`src/rtl/eth_header_ctrl.sv`:
```
// Ethernet header capture sequencer: counts header beats, detects 802.1Q tags and runts,
// and holds the stream off until the parser takes the header. Optional tag support: ETH_VLAN_EN.
module eth_header_ctrl #(
  parameter int unsigned DATA_WIDTH = 64
) (
  input  logic        clk,
  input  logic        rst,
  input  logic        s_axis_tvalid,
  input  logic        s_axis_tlast,
  output logic        s_axis_tready,
  output logic        frame_start,
  output logic        beat_accept,
  input  logic [15:0] ethertype_in,
  output logic        hdr_valid,
  input  logic        hdr_ready,
  output logic        hdr_vlan,
  output logic        payload_valid,
  output logic        runt_err,
  output logic [15:0] frame_cnt,
  output logic [15:0] runt_cnt
);

  localparam int unsigned BYTES_PER_BEAT = DATA_WIDTH / 8;
  localparam int unsigned BASE_BEATS     = (14 + BYTES_PER_BEAT - 1) / BYTES_PER_BEAT;
  localparam logic [3:0]  BASE_CNT       = 4'(BASE_BEATS);
`ifdef ETH_VLAN_EN
  localparam int unsigned VLAN_BEATS     = (18 + BYTES_PER_BEAT - 1) / BYTES_PER_BEAT;
  localparam bit          VLAN_EXTENDS   = (VLAN_BEATS > BASE_BEATS);
  localparam logic [15:0] TPID_8021Q     = 16'h8100;
`endif

  typedef enum logic [2:0] {
    ST_IDLE,
    ST_HDR,
    ST_CHECK,
`ifdef ETH_VLAN_EN
    ST_VLAN,
`endif
    ST_HOLD,
    ST_PAYLOAD
  } state_e;

  state_e      state_q, state_d;
  logic [3:0]  beat_cnt_q, beat_cnt_d;
  logic        last_seen_q, last_seen_d;
  logic        hdr_valid_q, hdr_valid_d;
  logic        runt_err_q, runt_d;
  logic [15:0] frame_cnt_q, runt_cnt_q;
  logic        frame_inc;
  logic        tready_c;
  logic        accept;
`ifdef ETH_VLAN_EN
  logic        hdr_vlan_q, hdr_vlan_d;
  logic        tag;
`else
  logic        unused_ethertype;
  assign unused_ethertype = ^ethertype_in;
`endif

  // Ready depends on state only, so accept never loops back through the next-state logic.
  always_comb begin
    tready_c = 1'b0;
    case (state_q)
      ST_IDLE, ST_HDR, ST_PAYLOAD: tready_c = 1'b1;
`ifdef ETH_VLAN_EN
      ST_VLAN:                     tready_c = 1'b1;
`endif
      default:                     tready_c = 1'b0;
    endcase
  end

  assign s_axis_tready = tready_c & ~rst;
  assign accept        = s_axis_tvalid & s_axis_tready;

  // Next-state and strobe decode.
  always_comb begin
    state_d       = state_q;
    beat_cnt_d    = beat_cnt_q;
    last_seen_d   = last_seen_q;
    hdr_valid_d   = hdr_valid_q;
    runt_d        = 1'b0;
    frame_inc     = 1'b0;
    frame_start   = 1'b0;
    beat_accept   = 1'b0;
    payload_valid = 1'b0;
`ifdef ETH_VLAN_EN
    hdr_vlan_d    = hdr_vlan_q;
    tag           = (ethertype_in == TPID_8021Q);
`endif
    case (state_q)
      ST_IDLE: begin
        if (accept) begin
          frame_start = 1'b1;
          beat_accept = 1'b1;
          beat_cnt_d  = 4'd1;
          if (s_axis_tlast && (BASE_CNT > 4'd1)) begin
            runt_d     = 1'b1;
            beat_cnt_d = 4'd0;
          end else if (BASE_CNT == 4'd1) begin
            state_d     = ST_CHECK;
            last_seen_d = s_axis_tlast;
          end else begin
            state_d = ST_HDR;
          end
        end
      end
      ST_HDR: begin
        if (accept) begin
          beat_accept = 1'b1;
          beat_cnt_d  = beat_cnt_q + 4'd1;
          if ((beat_cnt_q + 4'd1) == BASE_CNT) begin
            state_d     = ST_CHECK;
            last_seen_d = s_axis_tlast;
          end else if (s_axis_tlast) begin
            state_d = ST_IDLE;
            runt_d  = 1'b1;
          end
        end
      end
      ST_CHECK: begin
`ifdef ETH_VLAN_EN
        if (tag && VLAN_EXTENDS) begin
          if (last_seen_q) begin
            state_d = ST_IDLE;
            runt_d  = 1'b1;
          end else begin
            state_d = ST_VLAN;
          end
        end else begin
          state_d     = ST_HOLD;
          hdr_valid_d = 1'b1;
          hdr_vlan_d  = tag;
          frame_inc   = 1'b1;
        end
`else
        state_d     = ST_HOLD;
        hdr_valid_d = 1'b1;
        frame_inc   = 1'b1;
`endif
      end
`ifdef ETH_VLAN_EN
      ST_VLAN: begin
        if (accept) begin
          beat_accept = 1'b1;
          last_seen_d = s_axis_tlast;
          state_d     = ST_HOLD;
          hdr_valid_d = 1'b1;
          hdr_vlan_d  = 1'b1;
          frame_inc   = 1'b1;
        end
      end
`endif
      ST_HOLD: begin
        if (hdr_ready) begin
          hdr_valid_d = 1'b0;
          state_d     = last_seen_q ? ST_IDLE : ST_PAYLOAD;
        end
      end
      ST_PAYLOAD: begin
        if (accept) begin
          payload_valid = 1'b1;
          if (s_axis_tlast) state_d = ST_IDLE;
        end
      end
      default: state_d = ST_IDLE;
    endcase
    // Header beat count restarts whenever a frame is left behind.
    if ((state_d == ST_IDLE) && (state_q != ST_IDLE)) beat_cnt_d = 4'd0;
  end

  always_ff @(posedge clk) begin
    if (rst) begin
      state_q     <= ST_IDLE;
      beat_cnt_q  <= 4'd0;
      last_seen_q <= 1'b0;
      hdr_valid_q <= 1'b0;
      runt_err_q  <= 1'b0;
      frame_cnt_q <= 16'd0;
      runt_cnt_q  <= 16'd0;
    end else begin
      state_q     <= state_d;
      beat_cnt_q  <= beat_cnt_d;
      last_seen_q <= last_seen_d;
      hdr_valid_q <= hdr_valid_d;
      runt_err_q  <= runt_d;
      frame_cnt_q <= frame_cnt_q + 16'(frame_inc);
      runt_cnt_q  <= runt_cnt_q + 16'(runt_d);
    end
  end

`ifdef ETH_VLAN_EN
  always_ff @(posedge clk) begin
    if (rst) hdr_vlan_q <= 1'b0;
    else     hdr_vlan_q <= hdr_vlan_d;
  end
  assign hdr_vlan = hdr_vlan_q;
`else
  assign hdr_vlan = 1'b0;
`endif

  assign hdr_valid = hdr_valid_q;
  assign runt_err  = runt_err_q;
  assign frame_cnt = frame_cnt_q;
  assign runt_cnt  = runt_cnt_q;

endmodule
```
`config.mk`:
```
export PLATFORM = ihp-sg13g2
export DESIGN_NAME = eth_header_ctrl
export DESIGN_NICKNAME = d
export VERILOG_FILES = /design/src/rtl/eth_header_ctrl.sv
export SDC_FILE = /design/constraint.sdc
export NUM_CORES = 1
export LEC_CHECK = 0
export ABC_AREA = 1
export BUFFER_PORTS_ARGS = -buffer_cell sg13g2_buf_4
export CAP_MARGIN = 0
export CORE_ASPECT_RATIO = 0.7
export CORE_MARGIN = 20
export CORE_UTILIZATION = 30
export DETAILED_ROUTE_END_ITERATION = 10
export GPL_ROUTABILITY_DRIVEN = 0
export PLACE_DENSITY_LB_ADDON = 0.25
export SYNTH_ARGS = -nofsm -noshare
export SYNTH_HDL_FRONTEND = slang
export SYNTH_SLANG_ARGS = --single-unit
```
`constraint.sdc`:
```
create_clock -name clk -period 4.6 [get_ports clk]
set_input_delay 0.23 -clock clk [delete_from_list [all_inputs] [get_ports clk]]
set_output_delay 0.23 -clock clk [all_outputs]
set_load 0.05 [all_outputs]
```
# ---- After elaboration in Yosys (flattened, before gate mapping)
# Index checks and enable logic that the tools add are counted.
dict set report classes {
  add_sub_neg 3
  reduce_logical 12
  bitwise_logic 3
  mux 26
  n_eq_ne 8
}
# operator n
set ops {}
lappend ops {{$add 16x1->16} 2}
lappend ops {{$mux 3} 8}
lappend ops {{$pmux 3 s5} 1}
lappend ops {{$mux 1} 12}
lappend ops {{$mux 4} 2}
lappend ops {{$pmux 4 s2} 1}
lappend ops {{$eq 3x2->1 const B} 2}
lappend ops {{$logic_not 3->1} 2}
lappend ops {{$ne 2x2->1 const B} 3}
lappend ops {{$reduce_and 3->1} 2}
lappend ops {{$add 4x1->4 const B} 1}
lappend ops {{$eq 4x2->1 const B} 1}
lappend ops {{$pmux 1 s2} 2}
lappend ops {{$reduce_bool 2->1} 2}
lappend ops {{$reduce_or 2->1} 2}
lappend ops {{$eq 3x1->1 const B} 1}
lappend ops {{$eq 3x3->1 const B} 1}
lappend ops {{$reduce_bool 3->1} 1}
lappend ops {{$reduce_or 3->1} 1}
lappend ops {{$and 1x1->1} 2}
lappend ops {{$reduce_and 2->1} 1}
lappend ops {{$logic_and 1x1->1} 1}
lappend ops {{$not 1->1} 1}
dict set report word_totals {
  out_inout_bits 39
  reg_bits 42
}

# ---- Logic depth before layout (Yosys ltp)
# Gate-level depths: netlist of the first run.
dict set report logic_depth {
  depth_word 10
  ltp_mapped 21
}

# ---- Worst setup path before layout of the first run
# No wires, ideal clock.
dict set report synth_timing {
  kind {reg2reg}
  start {register frame_cnt_q[0], in the netlist frame_cnt[0]}
  end {register frame_cnt_q[15], in the netlist frame_cnt[15]}
  path_buffers 0
  setup_ns 0.129
  t_arrival_ns 1.708
  path_stages_with_launch 18
  period_less_slack_ns 1.838
  setup_slack_ns 2.762
  cell_sequence {dfrbpq_1 nor2b_1 nand2_2 nor2b_2 nand2_2 nor2b_1 nand2_2 nor2b_2 nand2_2 nor2b_2 nand2_2 nor2b_1 nand2_2 nor2b_2 nand2_1 nor2b_1 nor2_1 nor3_1}
}
dict set report synth_via {
  elab_chain_cells 1
}
# item line
set synth_lines {}
lappend synth_lines {{start: declaration} 48} ;# logic [15:0] frame_cnt_q, runt_cnt_q;
lappend synth_lines {{start signal: assignment} 186} ;# frame_cnt_q <= frame_cnt_q + 16'(frame_inc);
lappend synth_lines {{$add 16x1->16} 186}
# No other way between the ends.
# A chain may end at the register's enable or synchronous reset.

# ---- Worst setup path after layout of the first run
dict set report layout_timing {
  start {register state_q[1]}
  end {register runt_cnt_q[15], in the netlist runt_cnt[15]}
}
dict set report layout_via {
  elab_chain_cells 8
  word_cells_on_any_way 11
}
# item line
set layout_lines {}
lappend layout_lines {{start: declaration} 43} ;# state_e state_q, state_d;
lappend layout_lines {{start signal: assignment} 181} ;# state_q <= state_d;
lappend layout_lines {{$eq 3x3->1, or another cell as far along} 63} ;# case (state_q)
lappend layout_lines {{$reduce_or 3->1} 63}
lappend layout_lines {{$mux 1} 63}
lappend layout_lines {{$and 1x1->1} 72} ;# assign s_axis_tready = tready_c & ~rst;
lappend layout_lines {{$and 1x1->1} 73} ;# assign accept = s_axis_tvalid & s_axis_tready;
lappend layout_lines {{$mux 1 (on tied branches)} {108, 92}}
lappend layout_lines {{$pmux 1 s2 *} 90} ;# case (state_q)
lappend layout_lines {{$add 16x1->16 *} 187} ;# runt_cnt_q <= runt_cnt_q + 16'(runt_d);
lappend layout_lines {{end signal: assignment} 187}
lappend layout_lines {{end: declaration} 48}
# Mark *: on every way between the ends. The rest lies on a longest branch, timed or not.

==> results.txt, run 1 <==
The run finished with clean final reports. The tool flagged a number of max-cap violations equal to 0. The placeable core area came out at 11400 um2. STA puts the critical path data required time at 4.71 ns. The clock latency at the later pin of the worst-skew pair is 0.23 ns. For the final database, setup skew stands at 0.00534 ns.

The critical path is of the reg2reg type. The portion of total power attributed to combinational logic is 0.038. The sum of overflow across all layers after global routing is 0. The startpoint class of the critical path is a flip-flop. The sequential element share of the synthesized area came out at 0.563. The power density over cell area is 146 nW/um2.

The final worst-path setup slack is 2.33 ns. The fraction of final layout cells sized beyond drive strength 1 came out at 0.217. 0 antenna diodes ended up in the layout.

The number of hold buffers added after CTS was 0. The number of global-route vias before repair is 1688. The hold violation count in the final report came out at 0. The area of the mapped netlist came out at 3660 um2. The worst min-delay path category is in2reg.

The most common flop cell mapped by yosys is dfrbpq_1. The number of port buffers is 42. The critical path ends at runt_cnt[15]$_SDFF_PP0_. The sequential share of power came out at 0.727. By instance count, the cell type seen most on the critical path is nor3_2. The number of distinct library cells after synthesis is 26.

The DRC marker count from the first detailed-route iteration is 52. CTS placed an instance of buf_4 at the clock tree root. The final setup violation count came out at 0.

TritonCTS built the clock tree. Along the worst path, the maximum fanout reaches 8. The routed design uses 3.00 mm of Metal3 wire.

The highest achievable clock rate came out at 0.441 GHz. The number of tap cells inserted is 0. The share of the core filled with cells in the final layout came out at 0.409. The total die area came out at 22800 um2.

The initial antenna violation count came out at 0. The analysis attributes to cell leakage a power of 0.439 uW. The overall via count from detail_route came out at 1579. The final count of pins violating max slew came out at 0. The first global-routing pass estimated 9.84 mm of wire. The longest individual stage delay on the worst path is 0.28 ns. For this run, the detailed router's first-pass iteration total came to 4. The clock tree buffer depth came out at 2.

The slew of the pin with the lowest slew margin is 0.416 ns. The largest voltage drop on the vdd net is 1.64 mV. On the critical path, the stage with the largest delay is an instance of nand3_1. The number of gates resized after CTS came out at 0.

The global routing usage summed across all routing layers came out at 0.0394. The die width is 172 um. The max-fanout violation count is 0. The register area is 2060 um2. Setup repair after global routing left no endpoint under its margin.

Adding up every negative setup slack in the final design gives 0 ns. The post-placement setup slack came out at 2.25 ns. In the finished design, the share of the clock period the worst path needs comes to 0.493.

The number of cell rows came out at 23. In this run, CTS created clock tree buffers numbering 9. Relative to the synthesized area, the layout overhead comes to 27.8%. Together, buffers and inverters on the worst path number 0. The number of I/O pins is 60. The smallest hold slack came out at 0.186 ns. The CTS clock-pin slew for the worst setup and hold paths is 0.04 ns. The critical path launch point is state_q[1]$_SDFF_PP0_. The endpoint identified for the worst register-to-register timing path is runt_cnt[15]$_SDFF_PP0_. The setup slack of the most critical reg-to-reg path is 2.33 ns. Dividing the detail-routed wire length by the instance count gives 19.2 um. The number of warnings reported in the yosys synthesis log came out at 1. The cell depth of the worst setup path is 12. The post-detailed-route via-to-cell ratio came out at 4.83.

For this design the total switching power over the nets is 104 uW. The clock sink count came out at 42. The cell accounting for the most synthesized area is dfrbpq_1. The number of nets with antenna violations after detailed routing is 0. The kind of cell with the highest combined delay along the critical path is simple AND/OR/NAND/NOR gates. In the final layout, the multi-input gates occupy 1300 um2. After synthesis the netlist holds a flip-flop and latch count of 42. The switching part of the total power is 0.153. By area the synthesized netlist is led by dfrbpq_1 (56%), nor2_1 (8.7%), nor3_1 (8.4%). Of the total power, the clock network draws 0.235.

The cell count after synthesis came out at 230. The H-tree was split into 3 levels. The length of routed wiring on Metal2 is 3.23 mm. Entering global routing, the biggest net connects 9 pins.

The kind of end point of the critical path is a flip-flop. The area share of the leading cell type in the synthesized netlist came out at 0.563. In this run the critical register-to-register path is launched from state_q[1]$_SDFF_PP0_. The remaining design rule violation count came out at 0.

Subtracting the final worst setup slack from the clock period gives 2.27 ns. The effective utilization at floorplan came out at 0.320. The average cell area after synthesis is 15.9 um2. Summed over all nets, wire length on Metal4 after detailed routing comes to 32 um. The buffers inserted during post-CTS setup optimization is 0. The completed layout was analyzed and its total power is 683 uW. Traced cell by cell, the critical path runs through nor2_2 -> nand3_1 -> nor3_2 -> nand4_1 -> nor3_2 -> nand4_1 -> nor3_2 -> nand3_1 -> nor3_2 -> nand2_2 -> nand2b_2 -> nor2b_2. Headroom to the max-slew limit came out at 0.834. The count of fill cells added during filler insertion is 730. The arrival time reported for the critical path endpoint came out at 2.38 ns. Internal power comes to 578 uW. Detailed placement finished with a half-perimeter wire length of 5.02 mm. The final layout contains routed wiring with a total length of 6.27 mm.

The die outline height came out at 132 um. The length in cells of the worst reg-to-reg path came out at 12. The final layout contains 344 nets.
## layout by cell type (no fill, tap or decap), types with 2 or more instances in the layout
cell       n
a21oi_1    9
a22oi_1    2
buf_1      5
buf_4     51
dfrbpq_1  42
inv_1     37
nand2_1   20
nand2_2    7
nand3_1    3
nand4_1    2
nor2_1    44
nor2b_1    6
nor2b_2    5
nor3_1    34
nor3_2     4
nor4_1     3
o21ai_1    4
tiehi     42
## Yosys cell counts (2+ instances only)
cell type,number
a21oi_1,9
a22oi_1,2
buf_1,4
dfrbpq_1,42
inv_1,31
nand2_1,20
nand2_2,7
nand3_1,3
nand4_1,2
nor2_1,44
nor2b_1,6
nor2b_2,5
nor3_1,34
nor3_2,4
nor4_1,3
o21ai_1,4
## kinds of logic after synthesis
group | synth area share
buffers and inverters | 0.0774
AND/OR/NAND/NOR | 0.314
flip-flops | 0.563
other | 0.00397
AO/OA/AOI/OAI | 0.0421
## state kept, by name, indices dropped and copies added, names as in the netlist
register,cells
state_q,3
hdr_valid,1
beat_cnt_q,4
runt_err,1
frame_cnt,16
runt_cnt,16
last_seen_q,1
## worst min-delay path by stage
stage,from,end,cells after the start
final,rst,hdr_valid$_SDFFE_PP0P_,2
after global routing,rst,hdr_valid$_SDFFE_PP0P_,2
after CTS,rst,hdr_valid$_SDFFE_PP0P_,2
after detailed placement,last_seen_q$_SDFFE_PP0P_,last_seen_q$_SDFFE_PP0P_,2
after global placement,last_seen_q$_SDFFE_PP0P_,last_seen_q$_SDFFE_PP0P_,2
after floorplan,last_seen_q$_SDFFE_PP0P_,last_seen_q$_SDFFE_PP0P_,2
## metal layers
| layer | part of all wire | GRT usage | up-vias |
|---|---|---|---|
| Metal1 | - | - | 918 |
| Metal2 | 0.52 | 0.0877 | 657 |
| Metal3 | 0.48 | 0.0712 | 4 |
| Metal4 | 0.0051 | 0 | 0 |
| Metal5 | 0 | 0 | - |
## stage by stage
step                std cells  area, um2
finish                    327       4680
global route              327       4680
detailed placement        312       4510
global placement          312       4510
CTS                       327       4680
floorplan                 271       3960
## power groups by stage
stage / clock network, uW / registers (uW) / logic, uW
finish: 160 / 496 / 26.2
CTS: 170 / 496 / 26.1
global route: 183 / 496 / 29.7
global placement: 0 / 503 / 25.9
floorplan: 0 / 504 / 18.2
detailed placement: 0 / 503 / 26.0
## layout make-up
cell class,instances,area share
clock buffers,9,0.0279
clock inverters,6,0.00698
inverters,33,0.0415
multi-input cells,147,0.279
flip-flops and latches,42,0.440
tie cells,43,0.0667
repair buffers,47,0.138
No activity file was read; power rests on OpenSTA's default activity.
==> inputs of run 2 (changes only) <==
Clock period 4.6 ns to 1.9 ns, I/O delays scaled along.
==> results.txt, run 2 (synthesized netlist as in run 1, its figures left out) <==
The run finished with clean final reports. The iteration count of the initial detailed-routing pass is 4 (unchanged). The relative slew slack came out at 0.831 (-0.00339). The Metal4 wire length is 60 um (+88%).

The highest achievable clock rate is 0.575 GHz (+30%). The first-pass GRT wire length came out at 10.0 mm (+1.6%). The arrival time reported for the critical path endpoint came to 1.85 ns (-0.53 ns). The critical path's most frequent cell is nor3_2. The number of port buffers is 42 (unchanged).

The remaining design rule violation count is 0 (unchanged). The total placed cells including tap cells came to 324 (+3.8%). The clock tree buffer depth came to 2 (unchanged).

The die width came out at 172 um (unchanged). The data required time at the worst endpoint is 2.01 ns (-2.70 ns). The overall power is 1660 uW (+140%). The effective utilization at floorplan came out at 0.320 (unchanged). The worst setup skew after layout came out at 0.00622 ns (+0.000877 ns). The longest individual stage delay on the worst path is 0.20 ns (-0.08 ns). The maximum level of the CTS H-tree is 3 (unchanged). Setup repair after global routing could not meet its margin everywhere. The sequential share of power came out at 0.724 (-0.003).

Broken down by cell family, the worst path's largest delay share belongs to simple AND/OR/NAND/NOR gates. The critical path starts at state_q[1]$_SDFF_PP0_. The critical path goes through nor2_2 -> nand3_1 -> nor3_2 -> nand4_1 -> nor3_2 -> nand4_1 -> nor3_2 -> nand3_1 -> nor3_2 -> nand2_2 -> nand2b_2 -> nor2b_2. The cell area after placement is 4600 um2 (+1.9%). The startpoint identified for the worst register-to-register timing path is state_q[1]$_SDFF_PP0_. The placed wire-length estimate was 5.21 mm (+3.9%). The finished layout cell area is 4850 um2 (+3.7%). The busiest layer in global routing is Metal2. The power density over cell area came out at 342 nW/um2 (+130%). The number of nets with antenna violations after detailed routing is 0 (unchanged). The smallest hold slack was 0.0548 ns (-0.131 ns). The DRC marker count from the first detailed-route iteration is 45 (-13%).

The die outline height is 132 um (unchanged). The routed wirelength normalized by instance count came to 18.6 um (-2.9%). The number of cell rows is 23 (unchanged). The worst hold path begins at rst. The most common library cell in the layout ignoring fill and taps is buf_4. The Metal4 demand-to-capacity share in global routing came out at 0 (unchanged). The final critical path time including I/O delays and setup is 1.74 ns (-0.528 ns). The clock sink count is 42 (unchanged). The antenna diode instance count came out at 0 (unchanged). The CTS clock-pin slew for the worst setup and hold paths came out at 0.05 ns (about the same). The sum of overflow across all layers after global routing came out at 0 (unchanged).

The buffering stage count on the worst path with inverters included is 0 (unchanged). The net switching component of the power is 257 uW (+150%). The total die area is 22800 um2 (unchanged). The largest voltage drop on the vdd net is 2.67 mV (+63%). The total routed wirelength is 6.43 mm (+2.7%).

The highest net fanout along the worst path came out at 4 (-4). The initial antenna violation count came out at 0 (unchanged). The global routing usage on Metal2 is 0.0839 (-0.00377). The number of max-cap violations came to 0 (unchanged).

The post-synthesis to final-layout area growth is 32.5%. The number of global-route vias before repair came out at 1760 (+4.3%). The post-detailed-route via-to-cell ratio is 4.76 (-1.5%). The startpoint class of the critical path is a flip-flop. The final count of pins violating max slew came to 0 (unchanged). The static leakage power came out at 0.430 uW (-2.0%). The fraction of final layout cells sized beyond drive strength 1 is 0.234 (+0.0170). The fraction of power consumed by the clock network came out at 0.235 (about the same).

The placeable core area came out at 11400 um2 (unchanged). The final setup violation count came out at 0 (unchanged). The switching part of the total power came to 0.155 (+0.00197). The number of clock buffers inserted by TritonCTS came out at 9 (unchanged). The global routing usage summed across all routing layers came out at 0.0396 (+0.000263). The critical path is of the reg2reg type. The cell chosen for the clock root is buf_4. The internal power consumption is 1400 uW (+140%). The Metal3 wire length is 3.08 mm (+2.8%). The max-fanout violation count is 0 (unchanged). The number of tap cells inserted is 0 (unchanged). The net count of the finished layout came out at 363 (+5.5%). The path class of the tightest hold or removal check is in2reg. The length of routed wiring on Metal2 is 3.29 mm (+1.8%). In the layout the commonest cells are buf_4 (51), nor2_1 (44), tiehi (42). The hold violation count in the final report came to 0 (unchanged). The clock latency at the later pin of the worst-skew pair is 0.23 ns (about the same). The worst setup path is captured at a flip-flop.

The maximum number of pins on one net before global-route repair came out at 9 (unchanged). The slowest library cell on the worst path is dfrbpq_2. The count of fill cells added during filler insertion is 728 (-0.27%). The final worst-path cycle share came out at 0.916 (+0.423). The slew of the pin with the lowest slew margin came out at 0.425 ns (+0.00851 ns). The Metal3 track demand over resource is 0.0751 (+0.00390). The number of I/O pins came to 60 (unchanged). The number of standard cells in the layout, taps in and fillers out was 346 (+5.8%).

The number of buffers inserted by hold repair at cts is 0 (unchanged). The register area came to 2060 um2 (+0.26%). The overall via count from detail_route is 1646 (+4.2%). The CTS tree is built. The portion of total power attributed to combinational logic is 0.040 (+0.002). The area of the multi-input gates came out at 1330 um2 (+2.2%).
run 2: cell count changes in the layout (fill, tap and decap cells not counted), moves of 2 or more:
cell / before / now
nand2_1: 20 / 18
nand2_2: 7 / 9
nor2b_1: 6 / 2
buf_1: 5 / 24
nor2b_2: 5 / 9
dfrbpq_2: 0 / 3
dfrbpq_1: 42 / 39
run 2: worst register-to-register path: cells and delay by family (launching register included):
kind	cells	stage delay, ns
DFF	1	0.20
and+or+nand+nor	12	1.42
run 2: layer usage:
layer / vias to the layer above / part of all wire
Metal1: 960 / -
Metal2: 675 / 0.51
Metal3: 11 / 0.48
Metal4: 0 / 0.0093
Metal5: - / 0
run 2: worst paths after layout:
check / endpoint / slack [ns] / cells after the start
hold / removal: hdr_valid$_SDFFE_PP0P_ / 0.05 / 2
setup reg to reg: runt_cnt[15]$_SDFF_PP0_ / 0.16 / 12
setup / recovery: runt_cnt[15]$_SDFF_PP0_ / 0.16 / 12
hold reg to reg: last_seen_q$_SDFFE_PP0P_ / 0.30 / 2
run 2: layout make-up:
cell class	instances	area share
tie	43	0.0644
timing repair buffer	66	0.162
clock inverter	6	0.00674
inverter	33	0.0400
sequential	42	0.426
clock buffer	9	0.0269
multi-input combinational	147	0.275
run 2: timing repair:
| action | CTS | global route |
|---|---|---|
| setup buffers | 0 | 7 |
| resized for setup | 3 | 7 |
| endpoints found under the setup margin | 1 | 5 |
run 2: through the flow:
| stage | util | setup slack (ns) | TNS (ns) |
|---|---|---|---|
| after global placement | 0.402 | 0.0247 | 0 |
| after global routing | 0.424 | -0.0223 | -0.0352 |
| after CTS | 0.417 | 0.0306 | 0 |
| after floorplan | - | 0.0625 | 0 |
| after detailed placement | 0.402 | -0.0472 | -0.0472 |
| final | 0.424 | 0.160 | 0 |
run 2: power by group through the flow:
stage	Clock (uW)	Sequential [uW]	Combinational, uW
after detailed placement	0	1220	65.9
after global routing	447	1200	75.5
final	390	1200	67.0
after global placement	0	1220	65.3
after floorplan	0	1220	44.1
after CTS	414	1200	66.1
